File: src/rtl/vend_pkg.sv
// vend_pkg: types and code points shared between vending_machine and
// vend_dispenser.
package vend_pkg;

  typedef enum logic [2:0] {
    ST_IDLE,
    ST_MOTOR,
    ST_CHG_CHK,
    ST_REQ,
    ST_REL,
    ST_DONE,
    ST_FAULT
  } disp_state_t;

  // Change codes; the numeric value is the number of Rs.5 coins owed.
  localparam logic [1:0] CHG_NONE = 2'b00;
  localparam logic [1:0] CHG_5    = 2'b01;
  localparam logic [1:0] CHG_10   = 2'b10;
  localparam logic [1:0] CHG_15   = 2'b11;

  localparam logic [2:0] PRD_NONE = 3'b000;

  // Change code to number of Rs.5 coins to eject.
  function automatic logic [1:0] chng_to_coins(input logic [1:0] code);
    logic [1:0] n;
    case (code)
      CHG_5:   n = 2'd1;
      CHG_10:  n = 2'd2;
      CHG_15:  n = 2'd3;
      default: n = 2'd0;
    endcase
    return n;
  endfunction

endpackage

File: src/rtl/vend_dispenser_if.sv
// vend_dispenser_if: transaction input from vending_machine, physical
// motor/hopper signals and status outputs of the dispenser.
interface vend_dispenser_if;
  logic       vld;
  logic [2:0] prd;
  logic [1:0] chng;
  logic       rdy;
  logic       motor_en;
  logic [2:0] motor_sel;
  logic       coin_req;
  logic       coin_ack;
  logic [5:0] coins_left;
  logic       done;
  logic       err;

  // Environment side: upstream FSM plus the coin hopper.
  modport master (
    output vld, prd, chng, coin_ack,
    input  rdy, motor_en, motor_sel, coin_req, coins_left, done, err
  );

  // Dispenser side.
  modport slave (
    input  vld, prd, chng, coin_ack,
    output rdy, motor_en, motor_sel, coin_req, coins_left, done, err
  );
endinterface

File: src/rtl/vend_hs_timer.sv
// vend_hs_timer: reloadable handshake timeout counter. load clears the count
// (takes priority), run advances it; expire is high on the TIMEOUT-th cycle
// spent waiting and the count holds there.
module vend_hs_timer #(
  parameter int TIMEOUT = 16
) (
  input  logic clk,
  input  logic rst,
  input  logic load,
  input  logic run,
  output logic expire
);

  localparam int CNT_W = $clog2(TIMEOUT + 1);
  localparam logic [CNT_W-1:0] CNT_LAST = CNT_W'(TIMEOUT - 1);

  logic [CNT_W-1:0] cnt_q, cnt_d;

  assign expire = (cnt_q == CNT_LAST);

  // Next count: reload on state entry, otherwise advance until expiry.
  always_comb begin
    cnt_d = cnt_q;
    if (load) begin
      cnt_d = '0;
    end else if (run && !expire) begin
      cnt_d = cnt_q + CNT_W'(1);
    end
  end

  // Count register.
  always_ff @(posedge clk) begin
    if (rst) cnt_q <= '0;
    else     cnt_q <= cnt_d;
  end

endmodule

File: src/rtl/vend_dispenser.sv
// vend_dispenser: pulses the product motor for the selected slot, then ejects
// change one Rs.5 coin at a time over a 4-phase req/ack hopper handshake,
// tracking coin stock and latching faults (empty stock, ack timeout).
// Optional build macro VEND_DISP_REFILL_EN adds a refill input that reloads
// the coin stock while idle.
module vend_dispenser
  import vend_pkg::*;
#(
  parameter int PRD_PULSE_CYC = 4,
  parameter int ACK_TIMEOUT   = 16,
  parameter int COIN_INIT     = 32
) (
  input  logic              clk,
  input  logic              rst,
`ifdef VEND_DISP_REFILL_EN
  input  logic              refill,
`endif
  vend_dispenser_if.slave   bus
);

  localparam int MOT_W = $clog2(PRD_PULSE_CYC + 1);
  localparam logic [MOT_W-1:0] MOT_LAST  = MOT_W'(PRD_PULSE_CYC - 1);
  localparam logic [5:0]       STOCK_RST = 6'(COIN_INIT);

  disp_state_t      state_q, state_d;
  logic [MOT_W-1:0] mot_cnt_q, mot_cnt_d;
  logic [2:0]       motor_sel_q, motor_sel_d;
  logic [1:0]       coins_due_q, coins_due_d;
  logic [5:0]       coins_left_q, coins_left_d;

  logic tmr_load;
  logic tmr_run;
  logic tmr_expire;

  // Waiting on the hopper in either handshake phase runs the timeout.
  assign tmr_run = (state_q == ST_REQ) || (state_q == ST_REL);

  vend_hs_timer #(
    .TIMEOUT (ACK_TIMEOUT)
  ) u_hs_timer (
    .clk    (clk),
    .rst    (rst),
    .load   (tmr_load),
    .run    (tmr_run),
    .expire (tmr_expire)
  );

  // Next-state and datapath updates; the timer is reloaded on the edge that
  // enters REQ or REL so it reads zero in the first cycle of each phase.
  always_comb begin
    state_d      = state_q;
    mot_cnt_d    = mot_cnt_q;
    motor_sel_d  = motor_sel_q;
    coins_due_d  = coins_due_q;
    coins_left_d = coins_left_q;
    tmr_load     = 1'b0;

    case (state_q)
      ST_IDLE: begin
`ifdef VEND_DISP_REFILL_EN
        if (refill) coins_left_d = STOCK_RST;
`endif
        // rdy is high in IDLE, so vld alone means an accepted transaction.
        if (bus.vld) begin
          motor_sel_d = bus.prd;
          coins_due_d = chng_to_coins(bus.chng);
          mot_cnt_d   = '0;
          state_d     = (bus.prd != PRD_NONE) ? ST_MOTOR : ST_CHG_CHK;
        end
      end

      ST_MOTOR: begin
        if (mot_cnt_q == MOT_LAST) begin
          mot_cnt_d = '0;
          state_d   = ST_CHG_CHK;
        end else begin
          mot_cnt_d = mot_cnt_q + MOT_W'(1);
        end
      end

      ST_CHG_CHK: begin
        if (coins_due_q == 2'd0) begin
          state_d = ST_DONE;
        end else if (coins_left_q == 6'd0) begin
          state_d = ST_FAULT;
        end else begin
          state_d  = ST_REQ;
          tmr_load = 1'b1;
        end
      end

      ST_REQ: begin
        // An ack arriving on the expiry cycle still counts as delivered.
        if (bus.coin_ack) begin
          coins_due_d  = coins_due_q - 2'd1;
          coins_left_d = coins_left_q - 6'd1;
          state_d      = ST_REL;
          tmr_load     = 1'b1;
        end else if (tmr_expire) begin
          state_d = ST_FAULT;
        end
      end

      ST_REL: begin
        if (!bus.coin_ack) begin
          state_d = ST_CHG_CHK;
        end else if (tmr_expire) begin
          state_d = ST_FAULT;
        end
      end

      ST_DONE:  state_d = ST_IDLE;

      ST_FAULT: state_d = ST_FAULT;

      default:  state_d = ST_IDLE;
    endcase
  end

  // State and datapath registers.
  always_ff @(posedge clk) begin
    if (rst) begin
      state_q      <= ST_IDLE;
      mot_cnt_q    <= '0;
      motor_sel_q  <= '0;
      coins_due_q  <= '0;
      coins_left_q <= STOCK_RST;
    end else begin
      state_q      <= state_d;
      mot_cnt_q    <= mot_cnt_d;
      motor_sel_q  <= motor_sel_d;
      coins_due_q  <= coins_due_d;
      coins_left_q <= coins_left_d;
    end
  end

  // Outputs decode directly from the registered state, so they are glitch-free
  // and coin_req drops on the same edge that leaves REQ.
  assign bus.rdy        = (state_q == ST_IDLE);
  assign bus.motor_en   = (state_q == ST_MOTOR);
  assign bus.motor_sel  = motor_sel_q;
  assign bus.coin_req   = (state_q == ST_REQ);
  assign bus.coins_left = coins_left_q;
  assign bus.done       = (state_q == ST_DONE);
  assign bus.err        = (state_q == ST_FAULT);

endmodule

File: src/flat_wrapper.sv
// flat-port wrapper written by rule: the top's interface ports become plain ports
module vend_dispenser_flat import vend_pkg::*;
#(
  parameter int PRD_PULSE_CYC = 4,
  parameter int ACK_TIMEOUT   = 16,
  parameter int COIN_INIT     = 32
)
  (clk, rst, bus_vld, bus_prd, bus_chng, bus_coin_ack, bus_rdy, bus_motor_en, bus_motor_sel, bus_coin_req, bus_coins_left, bus_done, bus_err);
  vend_dispenser_if bus_i ();
  input  logic clk;
  input  logic rst;
  input wire logic [$bits(bus_i.vld)-1:0] bus_vld;
  input wire logic [$bits(bus_i.prd)-1:0] bus_prd;
  input wire logic [$bits(bus_i.chng)-1:0] bus_chng;
  input wire logic [$bits(bus_i.coin_ack)-1:0] bus_coin_ack;
  output wire logic [$bits(bus_i.rdy)-1:0] bus_rdy;
  output wire logic [$bits(bus_i.motor_en)-1:0] bus_motor_en;
  output wire logic [$bits(bus_i.motor_sel)-1:0] bus_motor_sel;
  output wire logic [$bits(bus_i.coin_req)-1:0] bus_coin_req;
  output wire logic [$bits(bus_i.coins_left)-1:0] bus_coins_left;
  output wire logic [$bits(bus_i.done)-1:0] bus_done;
  output wire logic [$bits(bus_i.err)-1:0] bus_err;
  assign bus_i.vld = bus_vld;
  assign bus_i.prd = bus_prd;
  assign bus_i.chng = bus_chng;
  assign bus_i.coin_ack = bus_coin_ack;
  assign bus_rdy = bus_i.rdy;
  assign bus_motor_en = bus_i.motor_en;
  assign bus_motor_sel = bus_i.motor_sel;
  assign bus_coin_req = bus_i.coin_req;
  assign bus_coins_left = bus_i.coins_left;
  assign bus_done = bus_i.done;
  assign bus_err = bus_i.err;
  vend_dispenser #(.PRD_PULSE_CYC(PRD_PULSE_CYC), .ACK_TIMEOUT(ACK_TIMEOUT), .COIN_INIT(COIN_INIT)) u_core (.clk(clk), .rst(rst), .bus(bus_i));
endmodule
File: config.mk
export PLATFORM = asap7
export DESIGN_NAME = vend_dispenser_flat
export DESIGN_NICKNAME = d
export VERILOG_FILES = /design/src/rtl/vend_pkg.sv /design/src/rtl/vend_dispenser_if.sv /design/src/rtl/vend_hs_timer.sv /design/src/rtl/vend_dispenser.sv /design/src/flat_wrapper.sv
export SDC_FILE = /design/constraint.sdc
export NUM_CORES = 1
export LEC_CHECK = 0
export ABC_AREA = 1
export BUFFER_PORTS_ARGS = -buffer_cell BUFx2_ASAP7_75t_R
export CAP_MARGIN = 10
export CORE_ASPECT_RATIO = 1.4
export CORE_MARGIN = 2.5
export CORE_UTILIZATION = 57
export CORNER = TC
export CTS_CLUSTER_DIAMETER = 50
export DETAILED_ROUTE_END_ITERATION = 10
export PLACE_DENSITY_LB_ADDON = 0.25
export SLEW_MARGIN = 5
export SYNTH_ARGS = -nofsm -noshare
export SYNTH_HDL_FRONTEND = slang
export SYNTH_SLANG_ARGS = --single-unit
File: constraint.sdc
# times in ps, capacitances in fF
create_clock -name clk -period 266 [get_ports clk]
set_clock_uncertainty 10 [all_clocks]
set_input_delay 39.9 -clock clk [delete_from_list [all_inputs] [get_ports clk]]
set_output_delay 39.9 -clock clk [all_outputs]
set_load 0.5 [all_outputs]
==> reports/metrics.sh, run 1 <==
HTREE_LEVELS=1
RSZ0062_AT_GRT='true'
SYNTH_FP_NETS=183
REMAINING_DRC_ERRORS=0
NUMBER_OF_DETAILED_ROUTE_ITERATIONS_IN_THE_FIRST_PASS=2
DP_SLACK_PS=0.147
FIRST_PASS_GRT_WIRE_LENGTH_UM=637
STARTPOINT_TYPE='flop'
SYNTH_CELL_TYPES=23
DP_HPWL_UM=332
CELLS_AFTER_SYNTHESIS=174
INTPOWER_uW=301
CAP_VIOL_MAX_COUNT=0
PLACED_CELLS=246
CLOCK_SINK_COUNT=22
POWER-PER-CELL-AREA_nW_PER_UM2=20000
FIRST_GLOBAL_VIAS=1486
SYNTH-SEQ-AREA-SHARE_PCT=30.6
GRT-OVFL-TOTAL=0
YS_FF_LATCH=22
GP_CONGESTION=0.503
DRIVE_GT1_SHARE_PCT=35.6
MAX-VDD-IR-DROP_uV=8370
CTS_HOLD_BUF=0
DIE-HEIGHT_UM=12.2
GR-USAGE-ALL-LAYERS_PCT=3.95
FIN_NETS=227
NETSWITCHINGPOWER_uW=224
SYNTHESIS.AREA_PER_INSTANCE_SQ_UM=0.120
ROUTE.ANTENNA.REMAINING_NETS=0
IO_BUFFER_COUNT=22
CRIT_FANOUT=4
ROUTED-VIA-COUNT=1492
DESIGN.CORE.AREA_SQ_UM=34.3
DPL_CELL_AREA_SQ_UM=23.9
BOUNDARY_PIN_COUNT=23
COMB_POWER_SHARE_PCT=61.2
LAYOUT_SETUP_WS_PS=-1.27
WORST-ENDPOINT-REQUIRED_PS=216
VIOLATED_CHECKS='negative setup slack'
ROUTED_VIA_DENSITY=5.61
CTSLONGESTPATHBUFFERS=2
CRITICAL_PATH_ARRIVAL_PS=217
TIMING.SETUP.CRITICAL_PATH_CLASS='reg -> out'
POWER_LEAKAGE_uW=0.0239
PERIOD_SHARE_PCT=100
FINAL_DESIGN_AREA_NO_FILL_SQ_UM=26.2
CLK_ROOT_BUFFER_CELL='BUFx2'
YS.WARNINGS.COUNT=1
DIODES=0
TIGHTEST_SLEW_PS=66.8
SWITCHING_SHARE_PCT=42.7
CLK-INSERTION-DELAY-LATE_PS=48
FINAL-HOLD-VIOLATION-COUNT=0
FINAL_PERIOD_MINUS_WORST_SETUP_SLACK_PS=267
AREA_DELTA_SYNTH_FINAL_PCT=25.1
MAX_SLEW_MARGIN_PCT=79.1
FLOORPLAN.INITIALDENSITY_PCT=61.1
RUN_STATUS='finished with violations'
SETUP.WORST_PATH.END_CLASS='output port'
GRT_MAX_DEGREE=12
TRITONCTS='built'
DRT_ITER0_MARKERS=12
ROW_COUNT=25
HORIZONTAL_EXTENT_OF_THE_DIE_UM=10.1
TIMING.FMAX_MHz=3740
WORST_HOLD_PATH_CLASS='in -> reg'
FINALMAXSLEWVIOLATIONS=0
HOLD_SLACK_PS=9.20
WIRELENGTH_UM=404
CLKSLEWWORSTSETUPHOLDPATHS_PS=36
NUMBER_OF_CLOCK_BUFFERS_INSERTED_BY_TRITONCTS=3
FLOORPLAN.DIE_AREA_SQ_UM=123
SEQ_POWER_SHARE_PCT=31.1
CLKPWRFRAC_PCT=7.7
POST_LAYOUT_NONFILLER_INSTANCES=266
SYN_AREA_SQ_UM=21.0
POST_DRT_WL_PER_CELL_UM=1.52
SETUP-VIOLATIONS-FINAL=1
[metrics by stage]
| stage | power, uW | utilization, % | setup TNS, ps |
|---|---|---|---|
| after floorplan | 382 | - | 0 |
| after global placement | 411 | 69.6 | 0 |
| after detailed placement | 418 | 69.6 | 0 |
| after CTS | 507 | 74.1 | -2.67 |
| after global routing | 544 | 76.5 | -36.6 |
| final | 525 | 76.5 | -1.27 |
[area by class of cell]
cell class	instances	area, sq um
Sequential cell	22	6.43
Fill cell	168	8.06
Multi-Input combinational cell	119	13.0
Tap cell	50	1.46
Clock buffer	3	0.219
Timing Repair Buffer	43	3.66
Inverter	29	1.40
[cells in the final DEF, fill, tap and decap left out, types with 3 or more instances in the layout]
cell type	netlist	routed
NOR3x1	4	4
AO21x1	12	12
NOR2x2	5	6
BUFx3	0	21
NAND2x2	5	8
OAI21x1	9	9
XOR2x2	3	3
NAND2x1	32	29
NOR2x1	14	13
BUFx6f	3	3
OR3x1	3	3
BUFx2	1	22
AOI21x1	17	17
AND3x1	4	3
NAND3x1	3	3
DFFHQNx1	22	21
OA211x2	3	3
INVx1	26	24
[sequential cells by signal, indices dropped and copies added (netlist names)]
name                     flops
u_core.state_q               3
u_core.coins_due_q           2
u_core.mot_cnt_q             3
u_core.bus.coins_left        6
u_core.u_hs_timer.cnt_q      5
u_core.bus.motor_sel         3
[layer usage]
layer,routed length [um],up-vias,track usage [%]
M1,-,635,-
M2,128,786,6.73
M3,220,57,8.65
M4,39,14,2.45
M5,15,0,1.23
M6,0,0,0
M7,0,-,0
[repair_timing]
action,CTS,global route
endpoints found under the setup margin,7,17
pin swaps,4,11
setup buffers,12,5
gates resized for setup,5,10
[power groups by stage]
stage / clock [uW] / combinational [uW] / sequential [uW]
floorplan: 0 / 224 / 158
global placement: 0 / 244 / 168
detailed placement: 0 / 249 / 169
CTS: 40.5 / 304 / 163
global route: 44.0 / 335 / 165
finish: 40.5 / 321 / 163
[final timing paths]
kind                                  end  slack (ps)           startpoint  cells past startpoint
setup / recovery                  bus_rdy          -1    u_core.state_q[1]                      4
hold / removal          u_core.state_q[1]           9         bus_coin_ack                      3
setup reg to reg  u_core.bus.motor_sel[1]           4    u_core.state_q[1]                      8
hold reg to reg       u_core.mot_cnt_q[1]          44  u_core.mot_cnt_q[1]                      1
[worst max-delay path, stage by stage (launching register included)]
cell	delay [ps]
DFFHQNx1	77
BUFx3	32
NAND2x2	20
NOR2x2	19
BUFx3	21
[cells in the mapped netlist]
| master | n | area [sq um] |
|---|---|---|
| INVx1 | 26 | 1.14 |
| OA211x2 | 3 | 0.350 |
| AND2x2 | 1 | 0.0875 |
| NAND3x1 | 3 | 0.481 |
| AOI211x1 | 1 | 0.175 |
| NOR2x2 | 5 | 0.729 |
| AND3x1 | 4 | 0.350 |
| AO21x1 | 12 | 1.05 |
| AOI21x1 | 17 | 1.98 |
| NAND2x1 | 32 | 2.80 |
| INVx2 | 2 | 0.117 |
| OAI21x1 | 9 | 1.05 |
| INVx4 | 1 | 0.0875 |
| NOR2x1 | 14 | 1.22 |
| NAND2x2 | 5 | 0.729 |
| OA21x2 | 2 | 0.204 |
| BUFx2 | 1 | 0.0729 |
| DFFHQNx1 | 22 | 6.42 |
| BUFx6f | 3 | 0.437 |
| OR2x2 | 1 | 0.0875 |
| XOR2x2 | 3 | 0.481 |
| NOR3x1 | 4 | 0.642 |
| OR3x1 | 3 | 0.262 |
[kinds of logic (layout without fill, tap and decap cells)]
group                  after synthesis  count (layout)  share of synthesized area [%]
AND/OR/NAND/NOR                     72              72                           35.3
XOR/XNOR                             3               3                           2.30
AO/OA/AOI/OAI                       44              44                           23.0
buffers and inverters               33              75                           8.84
flip-flops                          22              22                           30.6
No activity file was read; power rests on OpenSTA's default activity.
==> run 2, diff against run 1 <==
CORE_UTILIZATION = 50   (was 57)
==> reports/metrics.sh, run 2 (synthesis gave the netlist of run 1 again) <==
RUN_STATUS='finished clean'
FLOORPLAN.DIE_AREA_SQ_UM=133
FIN_NETS=219
REG2REG_FROM='u_core.state_q[2]'
GRT-OVFL-TOTAL=0
HOLD_PATH.STARTPOINT='bus_coin_ack'
SETUP.WORST_PATH.END_CLASS='output port'
DP_HPWL_UM=317
FLOORPLAN.INITIALDENSITY_PCT=53.2
DIODES=0
REMAINING_DRC_ERRORS=0
ROUTE.ANTENNA.REMAINING_NETS=0
MAX-VDD-IR-DROP_uV=6850
POWER_LEAKAGE_uW=0.0219
FIRST_GLOBAL_VIAS=1451
FINAL_PERIOD_MINUS_WORST_SETUP_SLACK_PS=256
SWITCHING_SHARE_PCT=42.7
POWER-PER-CELL-AREA_nW_PER_UM2=20000
CLKPWRFRAC_PCT=9.9
STARTPOINT_TYPE='flop'
WIRELENGTH_UM=381
CRIT_FANOUT=6
NUMBER_OF_CLOCK_BUFFERS_INSERTED_BY_TRITONCTS=3
BOUNDARY_PIN_COUNT=23
FIRST_PASS_GRT_WIRE_LENGTH_UM=623
SETUP-VIOLATIONS-FINAL=0
LARGEST_REGISTER_FF_COUNT=6
ROUTED-VIA-COUNT=1459
ROW_COUNT=27
REG2REG_SLACK_PS=13
TIMING.HOLD.WORST_ENDPOINT='u_core.state_q[1]'
CLK_ROOT_BUFFER_CELL='BUFx2'
COMB_POWER_SHARE_PCT=58.9
DRIVE_GT1_SHARE_PCT=30.6
HORIZONTAL_EXTENT_OF_THE_DIE_UM=10.5
NETSWITCHINGPOWER_uW=216
FOOTPRINT_OF_THE_MULTI_INPUT_GATES_SQ_UM=12.7
CAP_VIOL_MAX_COUNT=0
FINAL_DESIGN_AREA_NO_FILL_SQ_UM=25.3
CLK-INSERTION-DELAY-LATE_PS=49
IO_BUFFER_COUNT=22
CP_CELL_SEQUENCE='BUFx6f -> BUFx4f -> NOR2x2 -> BUFx2'
DPL_CELL_AREA_SQ_UM=24.1
TIGHTEST_SLEW_PS=68.0
FF_LATCH_AREA_SQ_UM=6.43
CRITPATHMAXSTAGEDELAY_PS=72
CRITICAL_R2R_CAPTURE='u_core.coins_due_q[0]'
HOLD_SLACK_PS=6.20
MAX_SLEW_MARGIN_PCT=78.7
HOLD-PATH-CELL-COUNT=3
DRT_ITER0_MARKERS=10
GRT_MAX_DEGREE=13
FINAL_COMMON_CELL='NAND2x1'
CLOCK_SINK_COUNT=22
HTREE_LEVELS=1
WORST_PATH_MAX_DELAY_CELL='DFFHQNx1'
TIMING.SETUP.TNS_PS=0
CPLARGESTDELAYFAMILY='flip-flops'
NUMBER_OF_DETAILED_ROUTE_ITERATIONS_IN_THE_FIRST_PASS=4
WORST-ENDPOINT-REQUIRED_PS=216
POST_DRT_WL_PER_CELL_UM=1.45
TIMING.SETUP.CRITICAL_PATH_CLASS='reg -> out'
GP_CONGESTION=0.489
SEQ_POWER_SHARE_PCT=31.2
WORST_HOLD_PATH_CLASS='in -> reg'
TIMING.REG2REG.WORST_PATH_DEPTH=8
INTPOWER_uW=290
DIE-HEIGHT_UM=12.7
ROUTED_VIA_DENSITY=5.55
CRITICAL_PATH_ARRIVAL_PS=206
FINAL-HOLD-VIOLATION-COUNT=0
NUM-FILL-CELLS=206
TRITONCTS='built'
FINALMAXSLEWVIOLATIONS=0
AREA_DELTA_SYNTH_FINAL_PCT=20.9
GR-USAGE-ALL-LAYERS_PCT=3.55
CLKSLEWWORSTSETUPHOLDPATHS_PS=39
LAYOUT.CELLS.MOST_COMMON_LIST='32 x NAND2x1, 26 x INVx1, 25 x BUFx2'
PERIOD_SHARE_PCT=96.2
TIMING.FMAX_MHz=3910
DESIGN.CORE.AREA_SQ_UM=39.4
PATH_BUF_INV=3
CTSLONGESTPATHBUFFERS=2
-- run 2: power by group through the flow --
stage                     clock, uW  sequential, uW  combinational (uW)
after floorplan                   0             158                 224
after global placement            0             164                 251
after detailed placement          0             164                 255
after CTS                      50.2             158                 287
after global routing           54.2             160                 313
final                          50.1             158                 298
-- run 2: per-stage QoR --
step,setup slack [ps],instances,util [%],total power [uW]
3_5_place_dp,9.29,251,61.1,419
3_3_place_gp,14.8,251,61.1,415
6_report,9.99,263,64.3,506
5_1_grt,-0.149,263,64.3,527
4_1_cts,5.28,260,63.6,495
2_1_floorplan,16.1,174,-,382
-- run 2: what timing repair did --
action,CTS,global route
hold buffers,0,0
resized for setup,3,2
setup endpoints to repair,5,5
pin swaps,2,2
setup buffers,6,3
-- run 2: routing by layer --
| layer | up-vias | global-route usage [%] | wire [um] |
|---|---|---|---|
| M1 | 620 | - | - |
| M2 | 764 | 6.09 | 124 |
| M3 | 58 | 7.62 | 200 |
| M4 | 17 | 1.75 | 31 |
| M5 | 0 | 1.79 | 24 |
| M6 | 0 | 0 | 0 |
| M7 | - | 0 | 0 |
-- run 2: area by class of cell --
| type | count | share of cell area (%) |
|---|---|---|
| inverters | 29 | 5.35 |
| flip-flops and latches | 22 | 25.4 |
| repair buffers | 35 | 11.4 |
| well taps | 54 | 6.22 |
| clock buffers | 4 | 1.32 |
| multi-input cells | 119 | 50.3 |
-- run 2: worst register-to-register path, stage delays in order, from the launching register on --
cell and delay (ps):
DFFHQNx2 83, NAND2x2 32, NOR2x2 19, BUFx6f 22, NAND2x2 24, NAND2x2 15, INVx2 12, NAND2x1 11
AOI21x1 11
-- run 2: how the worst max path moves through the flow --
stage | endpoint | cells past startpoint | start | slack (ps)
finish | bus_motor_en | 4 | u_core.state_q[0] | 10
global route | bus_coin_req | 5 | u_core.state_q[1] | -0.1
global placement | u_core.coins_due_q[1] | 8 | u_core.state_q[1] | 15
CTS | bus_done | 4 | u_core.state_q[0] | 5
detailed placement | u_core.coins_due_q[1] | 8 | u_core.state_q[1] | 9
floorplan | u_core.coins_due_q[1] | 9 | u_core.state_q[0] | 16
==> run 3, diff against run 2 <==
SYNTH_HIERARCHICAL = 1   (was unset)
SYNTH_MINIMUM_KEEP_SIZE = 0   (was unset)
==> reports/metrics.sh, run 3 <==
SYNTHESIS.AREA_PER_INSTANCE_SQ_UM=0.120
CLKPWRFRAC_PCT=9.1
NUMBER_OF_CLOCK_BUFFERS_INSERTED_BY_TRITONCTS=3
POST_DRT_WL_PER_CELL_UM=1.46
TIGHTEST_SLEW_PS=82.2
NUMBER_OF_DETAILED_ROUTE_ITERATIONS_IN_THE_FIRST_PASS=2
NETSWITCHINGPOWER_uW=251
PERIOD_SHARE_PCT=96.7
FIN_NETS=245
DESIGN.CORE.AREA_SQ_UM=42.9
CP_CELL_SEQUENCE='INVx4 -> BUFx3 -> NAND3x2 -> INVx5 -> AO21x1 -> NOR2x1 -> INVx2 -> AOI211x1'
SYNTH-ASYNC-RESET-RATIO_PCT=0
DIODES=0
FLOORPLAN.DIE_AREA_SQ_UM=139
DPL_CELL_AREA_SQ_UM=26.9
HTREE_LEVELS=1
SWITCHING_SHARE_PCT=45.2
CLOCK_SINK_COUNT=22
FLOORPLAN.INITIALDENSITY_PCT=53.4
LAYOUT.CELLS.MOST_COMMON_LIST='29 x BUFx2, 29 x NAND2x1, 27 x INVx1'
M4WIRELENGTH_UM=39
YOSYS-TOP-CELLS-AREA='DFFHQNx1 28%, NAND2x1 11%, AOI21x1 8.2%'
SYN_AREA_SQ_UM=22.9
MAX_SLEW_MARGIN_PCT=74.3
GRT-OVFL-TOTAL=0
DRIVE_GT1_SHARE_PCT=40.0
AREA_DELTA_SYNTH_FINAL_PCT=23.9
SYNTH-SEQ-AREA-SHARE_PCT=28.0
YS_FF_LATCH=22
RUN_STATUS='finished clean'
FIN_UTIL_PCT=66.2
SYNTH_CELL_TYPES=28
CLKSLEWWORSTSETUPHOLDPATHS_PS=41
WORST_HOLD_PATH_CLASS='in -> reg'
ROUTED-VIA-COUNT=1552
WORST_PATH_MAX_DELAY_CELL='DFFHQNx2'
SYNTH_TOP_CELL_AREA_SHARE_PCT=28.0
NUM-FILL-CELLS=223
YS.WARNINGS.COUNT=34
COMB_POWER_SHARE_PCT=62.4
CELLS_AFTER_SYNTHESIS=190
WIRELENGTH_UM=425
FINAL-HOLD-VIOLATION-COUNT=0
ROUTE.ANTENNA.REMAINING_NETS=0
DIE-HEIGHT_UM=13.0
SYNTH_COMMONEST_CELLS='29 x NAND2x1, 28 x INVx1, 22 x DFFHQNx1'
TRITONCTS='built'
FINALMAXSLEWVIOLATIONS=0
DRT_ITER0_MARKERS=13
ROUTED_VIA_DENSITY=5.33
STARTPOINT_TYPE='flop'
SETUP.WORST_PATH.END_CLASS='flop'
ROW_COUNT=28
POST-SYNTH-TOP-AREA-CELL='DFFHQNx1'
GR-USAGE-ALL-LAYERS_PCT=4.06
TIMING.FMAX_MHz=3890
SYNTH_TOP_FLOP_CELL='DFFHQNx1'
GP_CONGESTION=0.531
HORIZONTAL_EXTENT_OF_THE_DIE_UM=10.7
SETUP-VIOLATIONS-FINAL=0
FINAL_PERIOD_MINUS_WORST_SETUP_SLACK_PS=257
REMAINING_DRC_ERRORS=0
CRITPATHMAXSTAGEDELAY_PS=73
DR_WL_M3_UM=237
INTPOWER_uW=304
GRT_MAX_DEGREE=13
CRITICAL_PATH_ARRIVAL_PS=282
POWER_LEAKAGE_uW=0.0256
CTSLONGESTPATHBUFFERS=2
POWER-PER-CELL-AREA_nW_PER_UM2=19600
TIMING.SETUP.TNS_PS=0
TIMING.SETUP.CRITICAL_PATH_CLASS='reg -> reg'
CRIT_FANOUT=5
CAP_VIOL_MAX_COUNT=0
MAX-VDD-IR-DROP_uV=7500
YOSYS.CELL_COUNT.TOP_TYPE='NAND2x1'
DP_HPWL_UM=365
SYNTH_FP_NETS=199
CLK-INSERTION-DELAY-LATE_PS=50
PLACED_CELLS=278
REG2REG_SLACK_PS=9
WORST-ENDPOINT-REQUIRED_PS=291
FINAL_DESIGN_AREA_NO_FILL_SQ_UM=28.4
SEQ_POWER_SHARE_PCT=28.5
BOUNDARY_PIN_COUNT=23
PWR_TOTAL_uW=555
CLK_ROOT_BUFFER_CELL='BUFx2'
LARGEST_REGISTER_FF_COUNT=6
FIRST_PASS_GRT_WIRE_LENGTH_UM=730
IO_BUFFER_COUNT=22
FIRST_GLOBAL_VIAS=1652
WL_M2_UM=130
POST_LAYOUT_NONFILLER_INSTANCES=291
==> run 3: per-layer routing <==
layer  part of all wire, %  track usage (%)
M3                      56             9.25
M6                       0                0
M2                      31             6.51
M7                       0                0
M5                     4.2             1.58
M4                     9.2             2.20
==> run 3: cell families after synthesis <==
group / count (synthesis) / synth area share (%)
simple gates: 84 / 39.2
buf+inv: 40 / 10.3
flops: 22 / 28.0
xor+xnor: 2 / 1.40
compound gates: 42 / 21.1
==> run 3: through the flow <==
step | worst slack [ps] | hold WS, ps
2_1_floorplan | -17.4 | 34.5
3_3_place_gp | 13.2 | 43.3
3_5_place_dp | 6.74 | 43.8
4_1_cts | -0.106 | 8.97
5_1_grt | -0.00357 | 10.9
6_report | 8.66 | 9.92
==> run 3: power by group through the flow <==
stage	registers (uW)	clock network, uW	logic, uW
4_1_cts	158	50.6	341
3_3_place_gp	166	0	307
2_1_floorplan	162	0	260
6_report	158	50.7	346
3_5_place_dp	167	0	311
5_1_grt	160	54.1	366
==> run 3: what timing repair did <==
action,4_1_cts,5_1_grt
pin swaps,1,0
setup buffers,5,1
gates resized for setup,5,4
hold buffers,4,0
endpoints found under the setup margin,5,6
hold endpoints to repair,7,0
==> run 3: area by class of cell <==
type	count	area, sq um	area share, %
Inverter	36	1.90	6.68
Timing Repair Buffer	45	3.73	13.2
Sequential cell	22	6.44	22.7
Tap cell	56	1.63	5.76
Multi-Input combinational cell	128	14.3	50.5
Clock buffer	4	0.335	1.18
==> run 3: worst max-delay path: cells and delay by family, from the launching register on <==
family,cells,cell delay (ps)
AOI/OAI and AO/OA,2,40
buffers and inverters,4,69
DFF,1,73
and+or+nand+nor,2,47
==> run 3: path summary, 6_finish.rpt <==
| check | depth (start not counted) | end | from |
|---|---|---|---|
| max | 8 | u_core/u_hs_timer/cnt_q[4] | u_core/state_q[0] |
| min | 4 | u_core/bus.motor_sel[2] | bus_prd[2] |
| max reg2reg | 8 | u_core/u_hs_timer/cnt_q[4] | u_core/state_q[0] |
| min reg2reg | 1 | u_core/bus.motor_sel[1] | u_core/bus.motor_sel[1] |
